==> src/rtl/jtag_board_loader.sv <==
// Receive-side parser for the JTAG UART link: turns an ASCII cell stream into 8x8 boards
// handed to the game_of_life load path. Optional echo port enabled by BOARD_ECHO_EN.
module jtag_board_loader #(
    parameter int TIMEOUT_CYCLES = 50000000
) (
    input  logic        CLOCK_50,
    input  logic        reset,
    input  logic [7:0]  rx_data,
    input  logic        rx_valid,
    output logic        rx_ready,
    output logic [63:0] board_data,
    output logic        board_valid,
    input  logic        board_ready,
    output logic [7:0]  frame_count,
    output logic [3:0]  err_count
`ifdef BOARD_ECHO_EN
    ,
    output logic [7:0]  echo_data,
    output logic        echo_valid
`endif
);

    localparam int TO_W = $clog2(TIMEOUT_CYCLES + 1);

    typedef enum logic [1:0] {ST_IDLE = 2'd0, ST_COLLECT = 2'd1, ST_HOLD = 2'd2} state_e;
    typedef enum logic [2:0] {
        CLS_ALIVE = 3'd0, CLS_DEAD = 3'd1, CLS_SKIP = 3'd2, CLS_ABORT = 3'd3, CLS_ILLEGAL = 3'd4
    } cls_e;

    function automatic cls_e classify(input logic [7:0] b);
        case (b)
            8'h31, 8'h23, 8'h4F, 8'h6F: classify = CLS_ALIVE;
            8'h30, 8'h2E:               classify = CLS_DEAD;
            8'h0A, 8'h0D, 8'h20:        classify = CLS_SKIP;
            8'h1B:                      classify = CLS_ABORT;
            default:                    classify = CLS_ILLEGAL;
        endcase
    endfunction

    state_e            state_q, state_d;
    logic [5:0]        cell_idx_q, cell_idx_d;
    logic [TO_W-1:0]   to_q, to_d;
    logic [63:0]       shadow_q, shadow_d;
    logic [63:0]       board_q, board_d;
    logic              valid_q, valid_d;
    logic [7:0]        frame_q, frame_d;
    logic [3:0]        err_q, err_d;
    logic [7:0]        echo_data_q, echo_data_d;
    logic              echo_valid_q, echo_valid_d;

    cls_e cls_s;
    logic accept_s, cell_s, timeout_s, last_cell_s;

    assign rx_ready    = !reset && (state_q != ST_HOLD);
    assign accept_s    = rx_valid && rx_ready;
    assign cls_s       = classify(rx_data);
    assign cell_s      = accept_s && ((cls_s == CLS_ALIVE) || (cls_s == CLS_DEAD));
    // An accepted byte on the expiry cycle always beats the timeout.
    assign timeout_s   = (state_q == ST_COLLECT) && !accept_s && (to_q == TO_W'(TIMEOUT_CYCLES - 1));
    assign last_cell_s = cell_s && (state_q == ST_COLLECT) && (cell_idx_q == 6'd63);

    assign board_data  = board_q;
    assign board_valid = valid_q;
    assign frame_count = frame_q;
    assign err_count   = err_q;

    // State and datapath registers with synchronous reset.
    always_ff @(posedge CLOCK_50) begin
        if (reset) begin
            state_q      <= ST_IDLE;
            cell_idx_q   <= 6'd0;
            to_q         <= '0;
            shadow_q     <= 64'd0;
            board_q      <= 64'd0;
            valid_q      <= 1'b0;
            frame_q      <= 8'd0;
            err_q        <= 4'd0;
            echo_data_q  <= 8'd0;
            echo_valid_q <= 1'b0;
        end else begin
            state_q      <= state_d;
            cell_idx_q   <= cell_idx_d;
            to_q         <= to_d;
            shadow_q     <= shadow_d;
            board_q      <= board_d;
            valid_q      <= valid_d;
            frame_q      <= frame_d;
            err_q        <= err_d;
            echo_data_q  <= echo_data_d;
            echo_valid_q <= echo_valid_d;
        end
    end

    // Next-state decode.
    always_comb begin
        state_d = state_q;
        case (state_q)
            ST_IDLE: begin
                if (cell_s) begin
                    state_d = ST_COLLECT;
                end else begin
                    state_d = ST_IDLE;
                end
            end
            ST_COLLECT: begin
                if (last_cell_s) begin
                    state_d = ST_HOLD;
                end else if (accept_s && ((cls_s == CLS_ILLEGAL) || (cls_s == CLS_ABORT))) begin
                    state_d = ST_IDLE;
                end else if (timeout_s) begin
                    state_d = ST_IDLE;
                end else begin
                    state_d = ST_COLLECT;
                end
            end
            ST_HOLD: begin
                if (valid_q && board_ready) begin
                    state_d = ST_IDLE;
                end else begin
                    state_d = ST_HOLD;
                end
            end
            default: state_d = ST_IDLE;
        endcase
    end

    // Datapath, counters and echo next values.
    always_comb begin
        cell_idx_d   = cell_idx_q;
        to_d         = '0;
        shadow_d     = shadow_q;
        board_d      = board_q;
        valid_d      = valid_q;
        frame_d      = frame_q;
        err_d        = err_q;
        echo_data_d  = 8'd0;
        echo_valid_d = 1'b0;

        if (cell_s) begin
            shadow_d[cell_idx_q] = (cls_s == CLS_ALIVE);
            cell_idx_d           = cell_idx_q + 6'd1;
        end else if (accept_s && ((cls_s == CLS_ILLEGAL) || (cls_s == CLS_ABORT))) begin
            cell_idx_d = 6'd0;
        end else if (timeout_s) begin
            cell_idx_d = 6'd0;
        end else begin
            cell_idx_d = cell_idx_q;
        end

        if ((state_q == ST_COLLECT) && !accept_s && !timeout_s) begin
            to_d = to_q + TO_W'(1);
        end else begin
            to_d = '0;
        end

        if ((accept_s && (cls_s == CLS_ILLEGAL)) || timeout_s) begin
            err_d = (err_q == 4'd15) ? err_q : (err_q + 4'd1);
        end else begin
            err_d = err_q;
        end

        if (last_cell_s) begin
            board_d = shadow_d;
            valid_d = 1'b1;
            frame_d = frame_q + 8'd1;
        end else if ((state_q == ST_HOLD) && valid_q && board_ready) begin
            valid_d = 1'b0;
        end else begin
            valid_d = valid_q;
        end

        if (accept_s && (cls_s != CLS_ABORT)) begin
            echo_valid_d = 1'b1;
            case (cls_s)
                CLS_ALIVE: echo_data_d = 8'h23;
                CLS_DEAD:  echo_data_d = 8'h2E;
                CLS_SKIP:  echo_data_d = rx_data;
                default:   echo_data_d = 8'h3F;
            endcase
        end else if (timeout_s) begin
            echo_valid_d = 1'b1;
            echo_data_d  = 8'h3F;
        end else begin
            echo_valid_d = 1'b0;
            echo_data_d  = 8'd0;
        end
    end

`ifdef BOARD_ECHO_EN
    assign echo_data  = echo_data_q;
    assign echo_valid = echo_valid_q;
`else
    logic unused_echo_s;
    assign unused_echo_s = ^{echo_data_q, echo_valid_q};
`endif

endmodule

==> config.mk <==
export PLATFORM = asap7
export DESIGN_NAME = jtag_board_loader
export DESIGN_NICKNAME = d
export VERILOG_FILES = /design/src/rtl/jtag_board_loader.sv
export SDC_FILE = /design/constraint.sdc
export NUM_CORES = 1
export LEC_CHECK = 0
export BUFFER_PORTS_ARGS = -buffer_cell BUFx2_ASAP7_75t_R
export CAP_MARGIN = 5
export CORE_AREA = 3 3 22.9 23.1
export CORNER = BC
export DETAILED_ROUTE_END_ITERATION = 10
export DIE_AREA = 0 0 25.9 26.1
export GPL_TIMING_DRIVEN = 0
export HOLD_SLACK_MARGIN = 10.0
export PLACE_DENSITY = 0.59
export SYNTH_ARGS = -nofsm -noshare
export SYNTH_HDL_FRONTEND = slang
export SYNTH_SLANG_ARGS = --single-unit
==> constraint.sdc <==
# times in ps, capacitances in fF
create_clock -name CLOCK_50 -period 265 [get_ports CLOCK_50]
set_clock_uncertainty 15 [all_clocks]
set_input_delay 53 -clock CLOCK_50 [delete_from_list [all_inputs] [get_ports CLOCK_50]]
set_output_delay 53 -clock CLOCK_50 [all_outputs]
set_load 1 [all_outputs]
# Word level (Yosys, flattened, before mapping)
# Cells that the tools add are included.
# word_totals
reg_bits,175
wordCells,80
output_inout_bits,78
inputBits,12
# classes
bitwise,2
n_mux,16
n_lt_le_gt_ge,2
addsub,4
reduce_logical,29
n_eq_ne,19
# op_table
op,n
64-bit bitwise mux,1
64-bit 2-to-1 mux,1
"8-bit by 6-bit equality test with 1-bit output, second input constant",5
"26-bit by 1-bit adder with 26-bit output, second input constant",1
"26-bit equality test, second input constant",1
6-bit 2-to-1 mux,3
"8-bit by 4-bit equality test with 1-bit output, second input constant",2
"8-bit by 7-bit equality test with 1-bit output, second input constant",2
1-bit logical AND,14
3-bit case mux with 4 select lines,1
"8-bit by 1-bit adder with 8-bit output, second input constant",1
"8-bit by 5-bit equality test with 1-bit output, second input constant",1
"6-bit by 7-bit less-than comparator with 1-bit output, second input constant",1
"6-bit by 1-bit adder with 6-bit output, second input constant",1
1-bit demux with 6-bit select,1
"6-bit equality test, second input constant",1
"6-bit by 1-bit greater-or-equal comparator with 1-bit output, second input constant",1
1-bit 2-to-1 mux,6
2-bit case mux with 3 select lines,1
"4-bit by 1-bit adder with 4-bit output, second input constant",1
"4-bit equality test, second input constant",1
2-bit 2-to-1 mux,2
2-bit OR reduction,2
4-bit OR reduction,1
15 further kinds,20

# Logic depth before layout (Yosys ltp)
# depth
depth_word,10
ltp_mapped,9
ltp_nobuf,7

# Worst setup path before layout
# OpenSTA, ideal clock, no wires.
# synth_path
kind,register to register
startpoint,register to_q[0]
endpoint,register to_q[18]
synth_period_minus_slack_ps,268.2
path_slack_ps,-3.2
setup_ps,14.9
required_time_ps,235.1
path_buffers,1
stages_incl_launch_ff,8
arrival_time_ps,238.3
cell_sequence,DFFHQNx1 -> OR5x1 -> OR5x1 -> OR3x1 -> BUFx3 -> OR3x1 -> XOR2x2 -> AND2x4
# synth_between
elab_chain_cells,6
word_cells_on_any_way,7
cone_classes,1 x add/sub; 1 x eq/ne; 1 x bitwise; 4 x reduce/logical
# synth_rtl
item,line,text
from (decl),42,"logic [TO_W-1:0] to_q, to_d;"
from (signal assigned),83,to_q <= to_d;
branches (longest 6 deep; another with 26-bit by 1-bit adder with 26-bit output),n/a,
# Several ways; the timed one is not identified.
# A chain may end at the register's enable or synchronous reset.

# Worst setup path after layout
# layout_path
startpoint,register to_q[3]
endpoint,register err_q[1] (netlist: err_count[1])
# layout_between
elab_chain_cells,4
# layout_rtl
item,line,text
26-bit equality test,59,assign timeout_s = (state_q == ST_COLLECT) && !accept_s && (to_q == TO_W'(TIMEOUT_CYCLES - 1));
1-bit logical AND,59,
1-bit logical OR,156,if ((accept_s && (cls_s == CLS_ILLEGAL)) || timeout_s) begin
2-bit AND reduction (no source line),n/a,
to (signal assigned),88,err_q <= err_d;
to (decl),47,"logic [3:0] err_q, err_d;"
# No other way between the ends.

==> results by group <==
Flow run
  • Total of max-cap violations: 0

Die
  • Initial Util: 29.80%
  • DIE WIDTH: 25.90 microns
  • Die H: 26.10 microns
  • Die area: 676.0 sq um
  • I/O pins: 90
  • Core area: 391.7 sq um
  • Cell row count: 73

Detailed routing
  • 1st-pass router iterations: 4
  • WL/cell: 2.460 microns
  • Vias per cell: 7.293
  • Routed Antenna Nets: 0
  • Routed WL: 2898 microns
  • DRC errors left: 0
  • DR vias: 8591
  • Initial DRC count: 127

STA
  • Fin. max-slew vios: 0
  • Final Hold Fails: 0
  • Final worst slack: between 7 and 8 ps
  • Setup TNS: 0 ps
  • Fmax: about 4000 MHz
  • Normalized max-slew margin: 80.06%
  • Setup violations, final: 0
  • Tcrit/Tclk final: 97.14%
  • Slew @ Worst Pin: 63.82 ps
  • RSZ-0062 raised after global routing: false
  • Tmin final: 257.4 ps

Placement
  • IO buf count: 88
  • Global placer's final weighted congestion: about 0.56
  • Post-DP HPWL: 2145 microns
  • Cell Area, Placed: 127.4 sq um
  • Setup WS pre-CTS: -45.70 ps

Clock tree
  • H-tree levels: 4
  • CTS root buf: BUFx4
  • Clock sinks: 174
  • CTS tree: built
  • Max clock buf depth: 2
  • Clock-pin slew on the worst setup and hold paths: around 15 ps
  • Worst-Skew Late Latency: 66 ps
  • CTS buffer count: 17

Finish
  • Nets: 1031
  • Util after Layout: 34.64%
  • P&R area growth vs syn: 16.25%
  • ANT cells: 0
  • Share of layout cells above drive strength 1: 26.74%
  • Final Cell Area: between 100 and 150 sq um

Yosys
  • Netlist cell types: 35
  • FF+latch count, synth: 174
  • Post-synth ARST share: 0%
  • Mapped Nets: 903
  • Post-synthesis sequential area ratio: 43.47%
  • Top FF cell, synth: DFFHQNx1
  • Leading post-synthesis cells by cell area: DFFHQNx1, OAI22x1, AO21x1
  • Syn_area_per_cell: 0.1310 sq um
  • Post-synth top cells: DFFHQNx1, INVx1, AO21x1, NOR2x1, OR3x1
  • Area share of the largest cell type after synthesis: 43.47%
  • Cell taking the most area after synthesis: DFFHQNx1
  • Synth Cell Area: between 100 and 150 sq um
  • Mapped Cells: between 800 and 900
  • YS warnings: 1
  • Most common cell in the netlist: DFFHQNx1

Critical path
  • CP Max Fanout: 6
  • Worst path bufs/invs: 2
  • Crit path max-delay family: simple AND/OR/NAND/NOR gates
  • Slowest cell on the critical path: OR5x1
  • Stages on the worst setup path: 8
  • Crit Path Category: reg -> reg
  • R2R Path Start: to_q[3]
  • CP arrival: 304 ps
  • R2r setup slk: 8 ps
  • Crit end category: flip-flop
  • Depth of the most critical reg-to-reg path: 8
  • Critical path data required time: 311 ps
  • Crit-path cells: OR5x1 -> OR3x1 -> BUFx6f -> INVx2 -> AND4x2 -> AOI21x1 -> OR4x1 -> OA211x2
  • CP startpoint: to_q[3]
  • Crit path to: err_count[1]
  • Critical path launch point type: flip-flop
  • Slowest Stage Delay on Critical Path: 42 ps
  • Reg2reg end: err_count[1]

Outcome
  • Status: finished clean

GRT
  • Global-route wire length before repair: approximately 4300 microns
  • GRT overflow: 0
  • Vias in the first global route: 7743
  • Largest net degree at the start of global routing: 17
  • Tot GR Track Use: approximately 5%

Hold path
  • Hold crit path type: in -> reg
  • Critical hold path startpoint: board_ready

Power
  • PwrDens: between 10000 and 15000 nW/um^2
  • Design Power: 1.991 mW
  • VDD IR max: 4.274 mV
  • Leak pwr: 83.88 nW
==> report_power, final <==
group	total, mW	switching, mW	internal, mW
Clock	0.929	0.426	0.503
Sequential	0.991	0.00115	0.990
Combinational	0.0714	0.0501	0.0212
Total	1.99	0.477	1.51
==> worst min path at each step <==
stage | to | cells past startpoint
after floorplan | board_data[62] | 1
final | board_valid | 5
after global routing | board_valid | 5
after global placement | board_data[23] | 1
after detailed placement | board_data[53] | 1
after CTS | board_valid | 5
==> metrics by stage <==
stage,hold WS (ps),cells
CTS,14.09,1164
detailed placement,20.46,1125
finish,16.23,1178
global placement,20.31,1125
global route,12.81,1178
floorplan,19.37,891
==> routing by layer <==
| layer | global-route usage, % | wire, microns | vias to the layer above |
|---|---|---|---|
| M1 | - | - | 3408 |
| M2 | 11.61 | 1224 | 4690 |
| M3 | 9.487 | 1327 | 421 |
| M4 | 2.478 | 274 | 72 |
| M5 | 1.213 | 71 | 0 |
| M6 | 0 | 0 | 0 |
| M7 | 0 | 0 | - |
==> layout make-up <==
class,count,area [sq um]
clock inverters,11,1.531
clock buffers,21,4.432
flip-flops and latches,174,50.77
multi-input cells,547,56.40
fillers,1896,256.0
well taps,146,4.257
inverters,105,4.622
plain buffers,65,5.438
repair buffers,109,8.252
==> cells in the final DEF (no fill, tap or decap), types with 2 or more instances in the layout <==
cell type / count
NOR2x1: 76
BUFx24: 2
OAI22x1: 60
BUFx6f: 3
INVx2: 2
BUFx4f: 12
DFFHQNx1: 172
CKINVDCx5p33: 2
AO21x1: 76
BUFx3: 21
AND3x1: 39
NOR2x2: 2
XNOR2x2: 5
OR5x1: 38
AND5x1: 8
AOI21x1: 11
OR2x2: 18
AOI221x1: 2
INVx6: 3
INVx3: 4
OAI21x1: 12
INVx1: 103
OA211x2: 8
AND4x1: 59
NAND2x1: 23
AND2x2: 19
AOI211x1: 4
BUFx10: 16
OR3x1: 61
OA21x2: 5
BUFx2: 140
OR4x1: 9
DFFHQNx2: 2
XOR2x2: 3
==> state kept, by name, summed over array words and instances (netlist names) <==
signal / cells
board_data: 64
shadow_q: 63
to_q: 26
frame_count: 8
cell_idx_q: 6
err_count: 4
state_q: 2
board_valid: 1
==> cells by family (layout without fill, tap and decap cells) <==
kind of cell	count (synthesis)	after routing	share of synthesized area, %
flip-flops	174	174	43.47
AND/OR/NAND/NOR	358	358	29.13
buffers and inverters	170	311	8.231
AO/OA/AOI/OAI	179	179	17.77
XOR/XNOR	10	10	1.399
==> worst min-delay path, stage by stage <==
cell     delay [ps]
BUFx2            10
BUFx2            12
BUFx2            12
AO21x1           14
AOI21x1           7
==> timing repair <==
| action | 4_1_cts | 5_1_grt |
|---|---|---|
| hold buffers | 4 | 0 |
| setup buffers | 3 | 14 |
| setup endpoints to repair | 68 | 70 |
| gates resized for setup | 12 | 10 |
| endpoints found under the hold margin | 4 | 0 |
| pin swaps | 1 | 8 |
| gates cloned | 0 | 0 |
Power figures use the tool's default switching activity.
